File: config.mk
export PLATFORM = ihp-sg13g2
export DESIGN_NAME = mastermind_scorer
export DESIGN_NICKNAME = d
export VERILOG_FILES = /design/src/rtl/mastermind_scorer.sv
export SDC_FILE = /design/constraint.sdc
export NUM_CORES = 1
export LEC_CHECK = 0
export ABC_AREA = 1
export BUFFER_PORTS_ARGS = -buffer_cell sg13g2_buf_4
export CAP_MARGIN = 40
export CORE_UTILIZATION = 40
export CTS_CLUSTER_SIZE = 8
export DETAILED_ROUTE_END_ITERATION = 6
export SYNTH_ARGS = -nofsm -noshare
export SYNTH_HDL_FRONTEND = slang
export SYNTH_SLANG_ARGS = --single-unit
File: constraint.sdc
create_clock -name clk -period 1.35 [get_ports clk]
set_clock_uncertainty 0.15 [all_clocks]
set_input_delay 0.0675 -clock clk [delete_from_list [all_inputs] [get_ports clk]]
set_output_delay 0.0675 -clock clk [all_outputs]
set_load 0.02 [all_outputs]
File: src/rtl/mastermind_scorer.sv
// Sequential Mastermind scorer: red pass then white pass, one peg per cycle, with game status.
// Define MASTERMIND_GUESS_LIMIT_EN to end the game with a loss after MAX_GUESSES scored guesses.
module mastermind_scorer #(
    parameter int unsigned PEGS        = 4,
    parameter int unsigned COLOR_W     = 3,
    parameter int unsigned MAX_GUESSES = 8
) (
    input  logic                               clk,
    input  logic                               reset,
    input  logic                               code_load,
    input  logic [PEGS*COLOR_W-1:0]            code_in,
    input  logic                               guess_valid,
    output logic                               guess_ready,
    input  logic [PEGS*COLOR_W-1:0]            guess_in,
    output logic                               result_valid,
    output logic [$clog2(PEGS+1)-1:0]          red,
    output logic [$clog2(PEGS+1)-1:0]          white,
    output logic [$clog2(MAX_GUESSES+1)-1:0]   guesses_used,
    output logic                               win,
    output logic                               lose
);

    localparam int unsigned CntW   = $clog2(PEGS + 1);
    localparam int unsigned GuessW = $clog2(MAX_GUESSES + 1);
    localparam int unsigned IdxW   = $clog2(PEGS);

    typedef enum logic [2:0] {
        StNoCode, StArmed, StRedPass, StWhitePass, StReport, StGameOver
    } state_e;

    state_e                           state_q, state_d;
    logic [PEGS-1:0][COLOR_W-1:0]     code_q, code_d;
    logic [PEGS-1:0][COLOR_W-1:0]     guess_q, guess_d;
    logic [PEGS-1:0]                  used_c_q, used_c_d;
    logic [PEGS-1:0]                  used_g_q, used_g_d;
    logic [IdxW-1:0]                  idx_q, idx_d;
    logic [CntW-1:0]                  red_q, red_d;
    logic [CntW-1:0]                  white_q, white_d;
    logic [GuessW-1:0]                guesses_q, guesses_d, guesses_inc;
    logic                             win_q, win_d;
    logic                             lose_q, lose_d;
    logic                             rv_q, rv_d;
    logic [PEGS-1:0]                  white_hit;
    logic                             found;
    logic                             limit_hit;

`ifdef MASTERMIND_GUESS_LIMIT_EN
    localparam logic [GuessW-1:0] GuessMax = GuessW'(MAX_GUESSES);
    assign limit_hit = (guesses_inc >= GuessMax);
`else
    localparam logic [GuessW-1:0] GuessMax = {GuessW{1'b1}};
    assign limit_hit = 1'b0;
`endif

    assign guesses_inc = (guesses_q == GuessMax) ? guesses_q : guesses_q + GuessW'(1);

    // Lowest unused guess peg matching the current code peg.
    always_comb begin
        white_hit = '0;
        found     = 1'b0;
        for (int unsigned j = 0; j < PEGS; j++) begin
            if (!found && !used_g_q[j] && guess_q[j] == code_q[idx_q]) begin
                white_hit[j] = 1'b1;
                found        = 1'b1;
            end
        end
    end

    always_comb begin
        state_d   = state_q;
        code_d    = code_q;
        guess_d   = guess_q;
        used_c_d  = used_c_q;
        used_g_d  = used_g_q;
        idx_d     = idx_q;
        red_d     = red_q;
        white_d   = white_q;
        guesses_d = guesses_q;
        win_d     = win_q;
        lose_d    = lose_q;
        rv_d      = 1'b0;
        if (code_load) begin
            code_d    = code_in;
            used_c_d  = '0;
            used_g_d  = '0;
            idx_d     = '0;
            red_d     = '0;
            white_d   = '0;
            guesses_d = '0;
            win_d     = 1'b0;
            lose_d    = 1'b0;
            state_d   = StArmed;
        end else begin
            unique case (state_q)
                StNoCode: ;
                StArmed: begin
                    if (guess_valid) begin
                        guess_d  = guess_in;
                        used_c_d = '0;
                        used_g_d = '0;
                        idx_d    = '0;
                        red_d    = '0;
                        white_d  = '0;
                        state_d  = StRedPass;
                    end
                end
                StRedPass: begin
                    if (code_q[idx_q] == guess_q[idx_q]) begin
                        red_d           = red_q + CntW'(1);
                        used_c_d[idx_q] = 1'b1;
                        used_g_d[idx_q] = 1'b1;
                    end
                    if (idx_q == IdxW'(PEGS - 1)) begin
                        idx_d   = '0;
                        state_d = StWhitePass;
                    end else begin
                        idx_d = idx_q + IdxW'(1);
                    end
                end
                StWhitePass: begin
                    if (!used_c_q[idx_q] && found) begin
                        white_d  = white_q + CntW'(1);
                        used_g_d = used_g_q | white_hit;
                    end
                    if (idx_q == IdxW'(PEGS - 1)) begin
                        idx_d   = '0;
                        state_d = StReport;
                    end else begin
                        idx_d = idx_q + IdxW'(1);
                    end
                end
                StReport: begin
                    // result_valid is registered, so the pulse lands one cycle after REPORT.
                    rv_d      = 1'b1;
                    guesses_d = guesses_inc;
                    if (red_q == CntW'(PEGS)) begin
                        win_d   = 1'b1;
                        state_d = StGameOver;
                    end else if (limit_hit) begin
                        lose_d  = 1'b1;
                        state_d = StGameOver;
                    end else begin
                        state_d = StArmed;
                    end
                end
                StGameOver: ;
                default: state_d = StNoCode;
            endcase
        end
    end

    always_ff @(posedge clk) begin
        if (reset) begin
            state_q   <= StNoCode;
            code_q    <= '0;
            guess_q   <= '0;
            used_c_q  <= '0;
            used_g_q  <= '0;
            idx_q     <= '0;
            red_q     <= '0;
            white_q   <= '0;
            guesses_q <= '0;
            win_q     <= 1'b0;
            lose_q    <= 1'b0;
            rv_q      <= 1'b0;
        end else begin
            state_q   <= state_d;
            code_q    <= code_d;
            guess_q   <= guess_d;
            used_c_q  <= used_c_d;
            used_g_q  <= used_g_d;
            idx_q     <= idx_d;
            red_q     <= red_d;
            white_q   <= white_d;
            guesses_q <= guesses_d;
            win_q     <= win_d;
            lose_q    <= lose_d;
            rv_q      <= rv_d;
        end
    end

    assign guess_ready  = (state_q == StArmed);
    assign result_valid = rv_q;
    assign red          = red_q;
    assign white        = white_q;
    assign guesses_used = guesses_q;
    assign win          = win_q;
    assign lose         = lose_q;

endmodule
File: ihp-sg13g2_excerpts/config.mk
# Some lines of ihp-sg13g2/config.mk
# A value set with ?= is a default, which the design's own settings replace.
export DONT_USE_CELLS += \
sg13g2_lgcp_1 \
sg13g2_sighold \
sg13g2_slgcp_1 \
sg13g2_dfrbp_2
export IO_PLACER_V ?= Metal2
export IO_PLACER_H ?= Metal3
export CORE_MARGIN ?= 17.5
export PLACE_DENSITY ?= 0.65
export MIN_ROUTING_LAYER    ?= Metal2
export MAX_ROUTING_LAYER    ?= Metal5
File: ihp-sg13g2_excerpts/tech.lef
# Some lines of ihp-sg13g2/lef/sg13g2_tech.lef
LAYER Metal2
  TYPE ROUTING ;
  DIRECTION VERTICAL ;
  PITCH 0.48 ;
  WIDTH 0.20 ;
END Metal2
LAYER Metal3
  TYPE ROUTING ;
  DIRECTION HORIZONTAL ;
  PITCH 0.42 ;
  WIDTH 0.20 ;
END Metal3
LAYER Metal4
  TYPE ROUTING ;
  DIRECTION VERTICAL ;
  PITCH 0.48 ;
  WIDTH 0.20 ;
END Metal4
LAYER Metal5
  TYPE ROUTING ;
  DIRECTION HORIZONTAL ;
  PITCH 0.42 ;
  WIDTH 0.20 ;
END Metal5
# Some lines of ihp-sg13g2/lef/sg13g2_stdcell.lef
SITE CoreSite
  CLASS CORE ;
  SIZE 0.48 BY 3.78 ;
END CoreSite
File: ihp-sg13g2_excerpts/setRC.tcl
# Some lines of ihp-sg13g2/setRC.tcl
# Resistance in kohm and capacitance in pF, per um of wire. Final timing uses extracted values instead.
set_layer_rc -layer Metal2 -resistance 2.53519E-03 -capacitance 1.69121E-04
set_layer_rc -layer Metal3 -resistance 1.54329E-03 -capacitance 1.82832E-04
set_layer_rc -layer Metal4 -resistance 6.31424E-04 -capacitance 1.66454E-04
set_layer_rc -layer Metal5 -resistance 6.84051E-04 -capacitance 8.57431E-05
set_wire_rc -signal -resistance 2.07259E-03 -capacitance 1.73072E-04
set_wire_rc -clock -resistance 2.48603E-03 -capacitance 1.44812E-04
File: ihp-sg13g2_excerpts/cells.lib
/* Excerpt of the cell library that the flow read, with its values unchanged. It holds, for a
   selection of cell families, the type with the most total area after synthesis of the first run.
   Some cells of the worst setup path after synthesis of the first run are included. Delay tables
   are given for some arcs of that path, cut to the rows and columns near its slews and loads. Of an
   arc's conditions, only those that set its delay on the path are kept. Other cells, attributes and
   tables are omitted. */
/* ihp-sg13g2/lib/sg13g2_stdcell_typ_1p20V_25C.lib */
library (sg13g2_stdcell_typ_1p20V_25C) {
  delay_model : table_lookup;
  capacitive_load_unit (1,pf);
  leakage_power_unit : "1pW";
  time_unit : "1ns";
  voltage_unit : "1V";
  input_threshold_pct_fall : 50;
  input_threshold_pct_rise : 50;
  nom_temperature : 25;
  nom_voltage : 1.2;
  output_threshold_pct_fall : 50;
  output_threshold_pct_rise : 50;
  slew_lower_threshold_pct_fall : 20;
  slew_lower_threshold_pct_rise : 20;
  slew_upper_threshold_pct_fall : 80;
  slew_upper_threshold_pct_rise : 80;
  operating_conditions (sg13g2_stdcell_typ_1p20V_25C) {
    process : 1;
    temperature : 25;
    voltage : 1.2;
  }
  lu_table_template (TIMING_DELAY_7x7ds1) {
    variable_1 : input_net_transition;
    variable_2 : total_output_net_capacitance;
  }
  cell (sg13g2_a21oi_1) {
    area : 9.072;
    cell_leakage_power : 114.477;
    pin (Y) {
      direction : "output";
      function : "!((A1*A2)+B1)";
    }
    pin (A1) {
      direction : "input";
      capacitance : 0.00301392;
      rise_capacitance : 0.00298592;
      fall_capacitance : 0.00304192;
    }
    pin (A2) {
      direction : "input";
      capacitance : 0.00304949;
      rise_capacitance : 0.00309582;
      fall_capacitance : 0.00300316;
    }
    pin (B1) {
      direction : "input";
      capacitance : 0.00287829;
      rise_capacitance : 0.0029488;
      fall_capacitance : 0.00280779;
    }
  }
  cell (sg13g2_and2_1) {
    area : 9.072;
    pin (X) {
      direction : "output";
      function : "(A*B)";
      timing () {
        related_pin : "B";
        timing_sense : positive_unate;
        timing_type : combinational;
        cell_fall (TIMING_DELAY_7x7ds1) {
          index_1 ("0.0186, 0.0966");
          index_2 ("0.001, 0.0234");
          values ( \
            "0.0614448, 0.117965", \
            "0.0973659, 0.155017" \
          );
        }
      }
    }
    pin (A) {
      direction : "input";
      capacitance : 0.00254256;
      rise_capacitance : 0.00254437;
      fall_capacitance : 0.00254074;
    }
    pin (B) {
      direction : "input";
      capacitance : 0.00253612;
      rise_capacitance : 0.0025895;
      fall_capacitance : 0.00248274;
    }
  }
  cell (sg13g2_buf_8) {
    area : 23.5872;
    pin (X) {
      direction : "output";
      function : "A";
      timing () {
        related_pin : "A";
        timing_sense : positive_unate;
        timing_type : combinational;
        cell_rise (TIMING_DELAY_7x7ds1) {
          index_1 ("0.0186, 0.0966");
          index_2 ("0.001, 0.1872");
          values ( \
            "0.0558704, 0.128711", \
            "0.0936785, 0.167695" \
          );
        }
      }
    }
    pin (A) {
      direction : "input";
      capacitance : 0.00856578;
      rise_capacitance : 0.00870885;
      fall_capacitance : 0.00842272;
    }
  }
  cell (sg13g2_dfrbpq_1) {
    area : 48.9888;
    cell_leakage_power : 510.516;
    pin (Q) {
      direction : "output";
      function : "IQ";
      timing () {
        related_pin : "CLK";
        timing_sense : non_unate;
        timing_type : rising_edge;
        cell_rise (TIMING_DELAY_7x7ds1) {
          index_1 ("0.0186, 0.0966, 0.174");
          index_2 ("0.001, 0.0234, 0.039");
          values ( \
            "0.156312, 0.221556, 0.264872", \
            "0.193883, 0.259702, 0.303134", \
            "0.219552, 0.28525, 0.328671" \
          );
        }
      }
    }
    pin (CLK) {
      direction : "input";
      capacitance : 0.00276968;
      rise_capacitance : 0.00296935;
      fall_capacitance : 0.00253673;
    }
    pin (D) {
      direction : "input";
      capacitance : 0.00141962;
      rise_capacitance : 0.00140953;
      fall_capacitance : 0.00142972;
    }
    pin (RESET_B) {
      direction : "input";
      capacitance : 0.00508666;
      rise_capacitance : 0.00509659;
      fall_capacitance : 0.00507838;
    }
    ff (IQ,IQN) {
      clear : "RESET_B'";
      clocked_on : "CLK";
      next_state : "D";
    }
  }
  cell (sg13g2_inv_1) {
    area : 5.4432;
    cell_leakage_power : 63.0032;
    pin (Y) {
      direction : "output";
      function : "!(A)";
    }
    pin (A) {
      direction : "input";
      capacitance : 0.00286745;
      rise_capacitance : 0.0029192;
      fall_capacitance : 0.00281571;
    }
  }
  cell (sg13g2_nand2_1) {
    area : 7.2576;
    cell_leakage_power : 81.2456;
    pin (Y) {
      direction : "output";
      function : "!(A*B)";
      timing () {
        related_pin : "A";
        timing_sense : negative_unate;
        timing_type : combinational;
        cell_fall (TIMING_DELAY_7x7ds1) {
          index_1 ("0.0186, 0.0966, 0.174");
          index_2 ("0.001, 0.0234");
          values ( \
            "0.0301493, 0.124142", \
            "0.0529312, 0.165599", \
            "0.0657727, 0.201198" \
          );
        }
      }
    }
    pin (A) {
      direction : "input";
      capacitance : 0.00288593;
      rise_capacitance : 0.00292764;
      fall_capacitance : 0.00284422;
    }
    pin (B) {
      direction : "input";
      capacitance : 0.00297812;
      rise_capacitance : 0.00309603;
      fall_capacitance : 0.0028602;
    }
  }
  cell (sg13g2_nand2_2) {
    area : 10.8864;
    pin (Y) {
      direction : "output";
      function : "!(A*B)";
      timing () {
        related_pin : "B";
        timing_sense : negative_unate;
        timing_type : combinational;
        cell_fall (TIMING_DELAY_7x7ds1) {
          index_1 ("0.0186, 0.0966");
          index_2 ("0.001, 0.0468");
          values ( \
            "0.0335398, 0.133185", \
            "0.0573555, 0.170153" \
          );
        }
      }
    }
    pin (A) {
      direction : "input";
      capacitance : 0.00559162;
      rise_capacitance : 0.00568422;
      fall_capacitance : 0.00549903;
    }
    pin (B) {
      direction : "input";
      capacitance : 0.00571313;
      rise_capacitance : 0.00595231;
      fall_capacitance : 0.00547395;
    }
  }
  cell (sg13g2_nor2_2) {
    area : 10.8864;
    pin (Y) {
      direction : "output";
      function : "!(A+B)";
      timing () {
        related_pin : "B";
        timing_sense : negative_unate;
        timing_type : combinational;
        cell_fall (TIMING_DELAY_7x7ds1) {
          index_1 ("0.0186, 0.0966");
          index_2 ("0.001, 0.0234, 0.039");
          values ( \
            "0.0197571, 0.0476104, 0.0650549", \
            "0.0386333, 0.0870498, 0.10944" \
          );
        }
      }
    }
    pin (A) {
      direction : "input";
      capacitance : 0.00580332;
      rise_capacitance : 0.0057576;
      fall_capacitance : 0.00584904;
    }
    pin (B) {
      direction : "input";
      capacitance : 0.00560432;
      rise_capacitance : 0.00575112;
      fall_capacitance : 0.00545751;
    }
  }
  cell (sg13g2_o21ai_1) {
    area : 9.072;
    cell_leakage_power : 126.64;
    pin (Y) {
      direction : "output";
      function : "!((A1+A2)*B1)";
    }
    pin (A1) {
      direction : "input";
      capacitance : 0.00337155;
      rise_capacitance : 0.00346418;
      fall_capacitance : 0.00327892;
    }
    pin (A2) {
      direction : "input";
      capacitance : 0.0033406;
      rise_capacitance : 0.00352754;
      fall_capacitance : 0.00315366;
    }
    pin (B1) {
      direction : "input";
      capacitance : 0.00320963;
      rise_capacitance : 0.00329962;
      fall_capacitance : 0.00311964;
    }
  }
  cell (sg13g2_xnor2_1) {
    area : 14.5152;
    pin (Y) {
      direction : "output";
      function : "!(A^B)";
      timing () {
        related_pin : "B";
        timing_sense : positive_unate;
        timing_type : combinational;
        when : "A";
        cell_rise (TIMING_DELAY_7x7ds1) {
          index_1 ("0.0186, 0.0966, 0.174");
          index_2 ("0.001, 0.0234, 0.039");
          values ( \
            "0.0680719, 0.134896, 0.177704", \
            "0.100331, 0.168662, 0.211868", \
            "0.121679, 0.190904, 0.234317" \
          );
        }
      }
    }
    pin (A) {
      direction : "input";
      capacitance : 0.00562179;
      rise_capacitance : 0.00565498;
      fall_capacitance : 0.0055886;
    }
    pin (B) {
      direction : "input";
      capacitance : 0.00508831;
      rise_capacitance : 0.00510961;
      fall_capacitance : 0.00506701;
    }
  }
}
# Word level (Yosys, flattened, before mapping)
# Cells that the tools add are included.
dict set report word_totals {
  regBits 49
  wordCells 122
}
dict set report op_classes {
  n_addsub 4
  order_cmp 2
  n_eq_ne 22
  mux 36
  n_bitwise 6
  reduce_logical 34
}
# cell n
set ops {}
lappend ops {{$mux 3} 9}
lappend ops {{$mux 4} 4}
lappend ops {{$eq 3x3->1} 5}
lappend ops {{$pmux 3 s5} 1}
lappend ops {{$bmux 3 s2} 2}
lappend ops {{$or 4x4->4} 3}
lappend ops {{$pmux 3 s2} 2}
lappend ops {{$pmux 4 s3} 1}
lappend ops {{$reduce_and 4->1} 3}
lappend ops {{$mux 1} 11}
lappend ops {{$ne 2x2->1 const B} 5}
lappend ops {{$eq 3x3->1 const B} 3}
lappend ops {{$logic_and 1x1->1} 9}
lappend ops {{$ne 3x3->1 const B} 3}
lappend ops {{$reduce_and 3->1} 3}
lappend ops {{$logic_not 1->1} 8}
lappend ops {{$pmux 4 s2} 1}
lappend ops {{$add 3x1->3 const B} 2}
lappend ops {{$eq 3x2->1 const B} 2}
lappend ops {{$reduce_and 2->1} 3}
lappend ops {{$reduce_bool 2->1} 3}
lappend ops {{$reduce_or 2->1} 3}
lappend ops {{$add 4x1->4 const B} 1}
lappend ops {{$eq 4x4->1 const B} 1}
lappend ops {{13 further kinds} 16}

# Longest topological paths before layout
# Gate-level depths: netlist of the first run.
dict set report depth {
  ltp_word 20
  depth_mapped 16
  mapped_depth_nobuf 15
}

# Worst setup path after synthesis of the first run
# No wires, ideal clock.
dict set report synth_path {
  path_kind {register to register}
  from {reg idx_q[0]}
  to {reg white_q[0], in the netlist white[0]}
  setup_time_ns 0.117
  t_arrival_ns 1.205
  required_time_ns 1.083
  slack_ns -0.122
  stages_incl_launch_ff 15
  n_path_buf 1
  path_cell_list {dfrbpq_1 > buf_8 > nor2_2 > nand2_2 > nand2_2 > nor2_2 > xnor2_1 > nand2_2 > nor2_2 > nor2_2 > nand3_1 > nand3_1 > nand2_2 > nand2_1 > and2_1}
}
dict set report synth_between {
  elab_chain_len 20
  word_cells_on_any_way 26
  cone_classes {5 x eq/ne; 8 x mux; 13 x reduce/logical}
}
# element line_no
set synth_lines {}
lappend synth_lines {{start, declared} 36} ;# logic [IdxW-1:0] idx_q, idx_d;
lappend synth_lines {{start signal, assigned} 172} ;# idx_q <= idx_d;
lappend synth_lines {{$bmux 3 s2} 62} ;# if (!found && !used_g_q[j] && guess_q[j] == code_q[idx_q]) begin
lappend synth_lines {{$mux 3 (implied by the code)} 62}
lappend synth_lines {{$eq 3x3->1} 62}
lappend synth_lines {{$logic_and 1x1->1} 62}
lappend synth_lines {{$mux 1} 62}
lappend synth_lines {{$logic_not 1->1} 62}
lappend synth_lines {{$logic_and 1x1->1 (2 in series)} 62}
lappend synth_lines {{$mux 1} 62}
lappend synth_lines {{$logic_not 1->1} 62}
lappend synth_lines {{$logic_and 1x1->1 (2 in series)} 62}
lappend synth_lines {{$mux 1} 62}
lappend synth_lines {{$logic_not 1->1} 62}
lappend synth_lines {{$logic_and 1x1->1 (2 in series)} 62}
lappend synth_lines {{$mux 1} 62}
lappend synth_lines {{$logic_and 1x1->1 *} 121} ;# if (!used_c_q[idx_q] && found) begin
lappend synth_lines {{$ne 2x2->1 (no line) *} -}
lappend synth_lines {{$reduce_and 3->1 (no line) *} -}
lappend synth_lines {{end signal, assigned} 174} ;# white_q <= white_d;
lappend synth_lines {{end, declared} 38} ;# logic [CntW-1:0] white_q, white_d;
# Every way passes the cells marked *; elsewhere a longest branch is shown, timed or not. The select of a mux whose other input is x is not followed.
# A chain may end at the register's enable or synchronous reset.

# Final worst setup path of the first run
dict set report layout_path {
  from {reg idx_q[1]}
  to {reg white_q[0], in the netlist white[0]}
}
# Same word-level chain as after synthesis.

# Use of the excerpt's cells after synthesis of the first run
# cell n area_um2
set synth_cells_by_type {}
lappend synth_cells_by_type {dfrbpq_1 49 2400.5}
lappend synth_cells_by_type {a21oi_1 48 435.5}
lappend synth_cells_by_type {inv_1 59 321.1}
lappend synth_cells_by_type {o21ai_1 33 299.4}
lappend synth_cells_by_type {nand2_1 40 290.3}
lappend synth_cells_by_type {xnor2_1 11 159.7}
lappend synth_cells_by_type {nor2_2 9 98.0}
lappend synth_cells_by_type {nand2_2 8 87.1}
lappend synth_cells_by_type {buf_8 2 47.2}
lappend synth_cells_by_type {and2_1 3 27.2}
lappend synth_cells_by_type {{types not in the excerpt (15)} 90 778.2}
lappend synth_cells_by_type {total 352 4944.1}

# Worst setup path after synthesis of the first run, arc by arc
# No wires, ideal clock.
dict set report synth_path_start {
  path_kind {register to register}
  launch_clk_at_ns 0.0000
}
# cell pins edges input_transition_ns output_load_pF cell_delay_ns
set synth_arcs {}
lappend synth_arcs {dfrbpq_1 CLK->Q rise->rise 0.0000 0.0116 0.1782}
lappend synth_arcs {buf_8 A->X rise->rise 0.0580 0.0344 0.0881}
lappend synth_arcs {nor2_2 B->Y rise->fall 0.0322 0.0285 0.0604}
lappend synth_arcs {nand2_2 A->Y fall->rise 0.0657 0.0057 0.0399}
lappend synth_arcs {nand2_2 A->Y rise->fall 0.0310 0.0058 0.0421}
lappend synth_arcs {nor2_2 A->Y fall->rise 0.0324 0.0271 0.1223}
lappend synth_arcs {xnor2_1 B->Y rise->rise 0.1299 0.0060 0.1247}
lappend synth_arcs {nand2_2 B->Y rise->fall 0.0955 0.0086 0.0757}
lappend synth_arcs {nor2_2 B->Y fall->rise 0.0496 0.0087 0.0646}
lappend synth_arcs {nor2_2 B->Y rise->fall 0.0610 0.0086 0.0432}
lappend synth_arcs {nand3_1 A->Y fall->rise 0.0324 0.0058 0.0443}
lappend synth_arcs {nand3_1 A->Y rise->fall 0.0545 0.0142 0.1391}
lappend synth_arcs {nand2_2 A->Y fall->rise 0.1514 0.0088 0.0638}
lappend synth_arcs {nand2_1 A->Y rise->fall 0.0518 0.0025 0.0466}
lappend synth_arcs {and2_1 B->X fall->fall 0.0394 0.0014 0.0721}
dict set report synth_path_end {
  t_arrival_ns 1.2053
  required_time_ns 1.0833
  slack_ns -0.1220
}

==> results of run 1 <==
## final timing paths
kind | startpoint | endpoint | slack (ns) | cells past startpoint
setup / recovery | idx_q[1] | white[0] | -0.25 | 13
hold / removal | code_load | code_q[4] | 0.02 | 3
setup reg to reg | idx_q[1] | white[0] | -0.25 | 13
hold reg to reg | used_c_q[3] | used_c_q[3] | 0.13 | 2
## what timing repair did
action	4_1_cts	5_1_grt
hold buffers	28	0
setup buffers	9	3
hold endpoints to repair	26	0
pin swaps	15	4
gates resized for setup	14	5
endpoints found under the setup margin	14	26
## area by class of cell
class / count / area (um^2)
fillers: 681 / 5115
multi-input cells: 230 / 2125
flip-flops and latches: 49 / 2404
clock inverters: 7 / 38.10
repair buffers: 144 / 1644
tie cells: 50 / 362.9
inverters: 60 / 335.7
clock buffers: 9 / 130.6
## state kept, by name (all words and copies together), names as in the netlist
| register | cells |
|---|---|
| white | 3 |
| used_c_q | 4 |
| red | 3 |
| guesses_used | 4 |
| guess_q | 12 |
| used_g_q | 4 |
| result_valid | 1 |
| win | 1 |
| idx_q | 2 |
| state_q | 3 |
| code_q | 12 |
## layout by cell type (no fill, tap or decap), types with 2 or more instances in the layout
cell / count
buf_1: 63
inv_1: 62
buf_4: 52
tiehi: 49
dfrbpq_1: 47
a21oi_1: 46
nand2_1: 36
o21ai_1: 33
nor2_1: 28
dlygate4sd3_1: 28
nand3_1: 26
nand2_2: 12
xnor2_1: 11
nor2_2: 10
buf_2: 9
nor3_1: 6
inv_2: 5
a22oi_1: 5
a21oi_2: 3
and2_1: 3
a21o_1: 3
nor2b_1: 2
nand2b_1: 2
dfrbpq_2: 2
## report_power, final
part           internal [mW]  total (mW)  switching [mW]
combinational          0.204       0.401           0.197
clock                  0.261       0.588           0.326
sequential              2.01        2.03          0.0200
total                   2.48        3.02           0.544
## cells by family after synthesis
kind of cell	after synthesis
AND/OR/NAND/NOR	128
buffers and inverters	71
XOR/XNOR	12
other	2
AO/OA/AOI/OAI	90
flip-flops	49
## routing by layer
metal   global-route usage, %  wire length (um)  vias up
Metal1                      -                 -     1517
Metal2                  17.47              5583     1159
Metal3                  9.551              4023       57
Metal4                      0               271        2
Metal5                      0                 2        -
## critical path: cells and delay by family (launching register included)
kind	cells	cell delay [ns]
compound gates	1	0.07
simple gates	9	0.75
buf+inv	2	0.19
xor+xnor	1	0.10
flops	1	0.22
==> flow_summary.json, run 1 <==
{
  "outcome": "complete, but fails checks",
  "violations": "negative setup slack",
  "p_leak_nw": 359.9,
  "rsz0062_at_grt": "true",
  "synthMuxAreaShare_pct": 0,
  "crit_fanout": 6,
  "grt_pass1_wl_mm": 15.91,
  "netlist.area_leader.share_pct": 48.55,
  "cts_buffers": 9,
  "synth_compound_area_share_pct": 17.02,
  "track_usage_pct": 6.512,
  "final_area_um2": 7040,
  "pin_count": 42,
  "fin_crit_sh_pct": 118.4,
  "synth_seq_cells": 49,
  "synth-xor-area-share_pct": 3.523,
  "cts_tree": "done",
  "routedWlPerCell_um": 17.99,
  "cp_cell_sequence": "nor2_2 -> nand2_2 -> nand2_2 -> nor2_2 -> buf_2 -> xnor2_1 -> nor2_1 -> nand3_1 -> nand3_1 -> nand3_1 -> buf_4 -> a21oi_1 -> and2_1",
  "worstSetupPathType": "reg -> reg",
  "cp-start-kind": "register",
  "remaining_drc_errors": 0,
  "antenna_found_initial": 0,
  "vias_per_cell": 4.982,
  "drv_cap": 0,
  "clock_latency_ns": 0.24,
  "grt_pass1_vias": 2688,
  "crit_path_end_kind": "register",
  "h-tree-depth": 3,
  "gr-total-overflow": 0,
  "worst_slew_margin_rel_pct": 91.24,
  "coreArea_um2": 12150,
  "total_power_mw": 3.022,
  "cp.arrival_ns": 1.57,
  "clock_sinks": 49,
  "final_cells": 549,
  "worst_ep_required_time_ns": 1.32,
  "port_buffers": 40,
  "hp-class": "in -> reg",
  "max_freq_mhz": 625.7,
  "num_vias": 2735,
  "ir_worst_vdd_v": 0.004857,
  "worst_pin_slew_ns": 0.2197,
  "first_pass_iters": 4,
  "die-area_um2": 21370,
  "path_clk_slew_ns": 0.05,
  "n_antenna_cell": 0,
  "drive_gt1_share_pct": 17.30,
  "fin_nets": 572,
  "antenna_left": 0,
  "tns_ns": -2.792,
  "final-hold-violation-count": 0,
  "syn_inst": 352,
  "cts-root-buf": "buf_4",
  "ys_seq_area_share_pct": 48.55,
  "post-place-ws_ns": -0.2856,
  "fin_crit_ns": 1.598,
  "hold_ws_ns": 0.02380,
  "wl_mm": 9.879,
  "fanout_violations": 0,
  "rows": 29,
  "synth.most_common_cell": "inv_1",
  "ys_top_cells_by_count": "inv_1 (59), dfrbpq_1 (49), a21oi_1 (48)",
  "setup_viol": 14,
  "initial_core_util_pct": 40.68,
  "fin_util_pct": 57.92,
  "nWellTaps": 0,
  "crit_path_top_delay_cell": "dfrbpq_2",
  "final_max_slew_viol_count": 0,
  "ys_warn_count": 1,
  "synth_comb_area_leader": "simple AND/OR/NAND/NOR gates",
  "fp.dieW_um": 146.2,
  "crit_top_cell": "nand3_1",
  "post_dp_cell_area_um2": 6251,
  "drtIter0Drc": 140,
  "cp_slowest_stage_delay_ns": 0.22,
  "grt_max_degree": 9,
  "synth_area_um2": 4944,
  "synth_ff_type": "dfrbpq_1",
  "synthSimpleGateAreaFrac_pct": 21.69,
  "synthTopCellsByArea": "dfrbpq_1 (49%), a21oi_1 (8.8%), inv_1 (6.5%), o21ai_1 (6.1%), nand2_1 (5.9%)",
  "synth_cell_types": 25,
  "syn2layout_area_growth_pct": 42.39,
  "power-per-cell-area_nw_per_um2": 429.3,
  "worst_slack_ns": -0.2483,
  "syn_area_per_cell_um2": 14.05,
  "gp_congestion": 0.4752,
  "dpl.hpwl_mm": 7.760,
  "clock_path_buffers": 2,
  "dieHeight_um": 146.2,
  "placedCellCount": 494,
  "yosysTopAreaCell": "dfrbpq_1"
}
Power figures use the tool's default switching activity.
==> run 2, diff against run 1 <==
--- a/config.mk
+++ b/config.mk
@@ -11,6 +11,7 @@
 export CORE_UTILIZATION = 40
 export CTS_CLUSTER_SIZE = 8
 export DETAILED_ROUTE_END_ITERATION = 6
+export RECOVER_POWER = 25
 export SYNTH_ARGS = -nofsm -noshare
 export SYNTH_HDL_FRONTEND = slang
 export SYNTH_SLANG_ARGS = --single-unit
==> run 2 against run 1 <==
  * The flow still finishes with violations (negative setup slack)
  * Critical path depth is the same
  * Setup slack got worse by 0.0032 ns
  * Die area is the same
==> flow_summary.json, run 2 (synthesis results as in run 1) <==
{
  "fin_nets": 572,
  "rsz0062_at_grt": "true",
  "wl_metal2_mm": 5.607,
  "final-hold-violation-count": 0,
  "initial_core_util_pct": 40.68,
  "outcome": "complete, but fails checks",
  "port_buffers": 40,
  "power-per-cell-area_nw_per_um2": 433.9,
  "vias_per_cell": 4.982,
  "routedWlPerCell_um": 18.00,
  "nWellTaps": 0,
  "gr-total-overflow": 0,
  "track_usage_pct": 6.512,
  "wl_metal4_um": 235,
  "rows": 29,
  "worst_slack_ns": -0.2516,
  "pin_count": 42,
  "worst_slew_margin_rel_pct": 91.24,
  "dpl.hpwl_mm": 7.760,
  "num_vias": 2735,
  "crit_path_end_kind": "register",
  "antenna_left": 0,
  "metal3_length_mm": 4.039,
  "drive_gt1_share_pct": 15.30,
  "min-delay-start": "code_load",
  "final_max_slew_viol_count": 0,
  "h-tree-depth": 3,
  "grt_max_degree": 9,
  "cp-start-kind": "register",
  "fp.dieW_um": 146.2,
  "gp_congestion": 0.4752,
  "cts_buffers": 9,
  "crit_fanout": 6,
  "worst_pin_slew_ns": 0.2196,
  "dieHeight_um": 146.2,
  "worstSetupPathType": "reg -> reg",
  "max_freq_mhz": 624.4,
  "clock_sinks": 49,
  "remaining_drc_errors": 0,
  "first_pass_iters": 4,
  "ir_worst_vdd_v": 0.004857,
  "violations": "negative setup slack",
  "worst-r2r-cell-count": 13,
  "syn2layout_area_growth_pct": 40.77,
  "fanout_violations": 0,
  "grt_pass1_vias": 2688,
  "fin_crit_sh_pct": 118.6,
  "antenna_found_initial": 0,
  "dr.max_layer_used": "Metal4",
  "final_common_cell": "buf_1",
  "die-area_um2": 21370,
  "drv_cap": 0,
  "r2r_slack_ns": -0.25,
  "cts_tree": "done",
  "cts-root-buf": "buf_4",
  "fin_util_pct": 57.26,
  "r2r_end": "white[0]",
  "p_leak_nw": 361.3,
  "mostFrequentLayoutCells": "buf_1 (74), inv_1 (62), tiehi (49)",
  "tns_ns": -2.814,
  "coreArea_um2": 12150,
  "path_clk_slew_ns": 0.05,
  "hold_ws_ns": 0.02306,
  "wl_mm": 9.882,
  "worst_ep_required_time_ns": 1.32,
  "hold_depth": 3,
  "fin_crit_ns": 1.602,
  "grt_pass1_wl_mm": 15.91,
  "r2r-start": "idx_q[1]",
  "n_antenna_cell": 0,
  "hold_end": "code_q[4]",
  "drtIter0Drc": 131,
  "hp-class": "in -> reg",
  "top_regs": "code_q (12), guess_q (12)",
  "clock_path_buffers": 2,
  "clock_latency_ns": 0.24,
  "setup_viol": 14,
  "cp.arrival_ns": 1.57
}
==> run 2: cell count changes in the layout (fill, tap and decap cells not counted) <==
cell,previous run,this run
buf_4,52,41
buf_1,63,74
==> run 2: power breakdown <==
part / switching (mW) / internal (mW) / total [mW]
clock network: 0.324 / 0.261 / 0.586
registers: 0.0199 / 2.01 / 2.03
logic: 0.197 / 0.203 / 0.400
==> run 2: cell type report <==
cell class,count,area (um^2)
multi-input cells,230,2125
clock inverters,7,38.10
clock buffers,9,130.6
tie cells,50,362.9
repair buffers,144,1564
flip-flops and latches,49,2404
fillers,691,5195
inverters,60,335.7
==> run 2: per-layer routing <==
metal,track usage (%),up-vias
Metal3,9.551,59
Metal2,17.47,1160
Metal1,-,1516
Metal4,0,0
Metal5,0,-
==> run 2: how the worst max path moves through the flow <==
stage	start	to	slack, ns	depth (start not counted)
6_report	idx_q[1]	white[0]	-0.25	13
5_1_grt	idx_q[1]	used_c_q[2]	-0.37	11
4_1_cts	idx_q[1]	used_c_q[1]	-0.20	11
3_5_place_dp	idx_q[1]	used_c_q[0]	-0.29	11
3_3_place_gp	idx_q[1]	used_g_q[3]	-0.25	11
2_1_floorplan	idx_q[0]	white[0]	-0.10	14
==> run 2: worst max-delay path: stages (launching register included) <==
cell	delay, ns
dfrbpq_2	0.22
nor2_2	0.15
nand2_2	0.07
nand2_2	0.04
nor2_2	0.07
buf_2	0.09
xnor2_1	0.10
nor2_1	0.07
nand3_1	0.09
nand3_1	0.08
nand3_1	0.08
buf_4	0.10
a21oi_1	0.07
and2_1	0.10
==> run 2: stage by stage <==
step | power, mW | worst slack (ns) | std cells | area, um^2
final | 3.020 | -0.2516 | 549 | 6960
after global placement | 2.372 | -0.2489 | 494 | 6251
after floorplan | 2.241 | -0.1013 | 400 | 5294
after detailed placement | 2.379 | -0.2856 | 494 | 6251
after CTS | 3.034 | -0.2047 | 546 | 7005
after global routing | 3.148 | -0.3706 | 549 | 6960
==> run 2: what timing repair did <==
action	CTS	global route
setup buffers	9	3
gates resized for setup	14	5
gates cloned	0	0
setup endpoints to repair	14	26
hold buffers	28	0
endpoints found under the hold margin	26	0
pin swaps	15	4
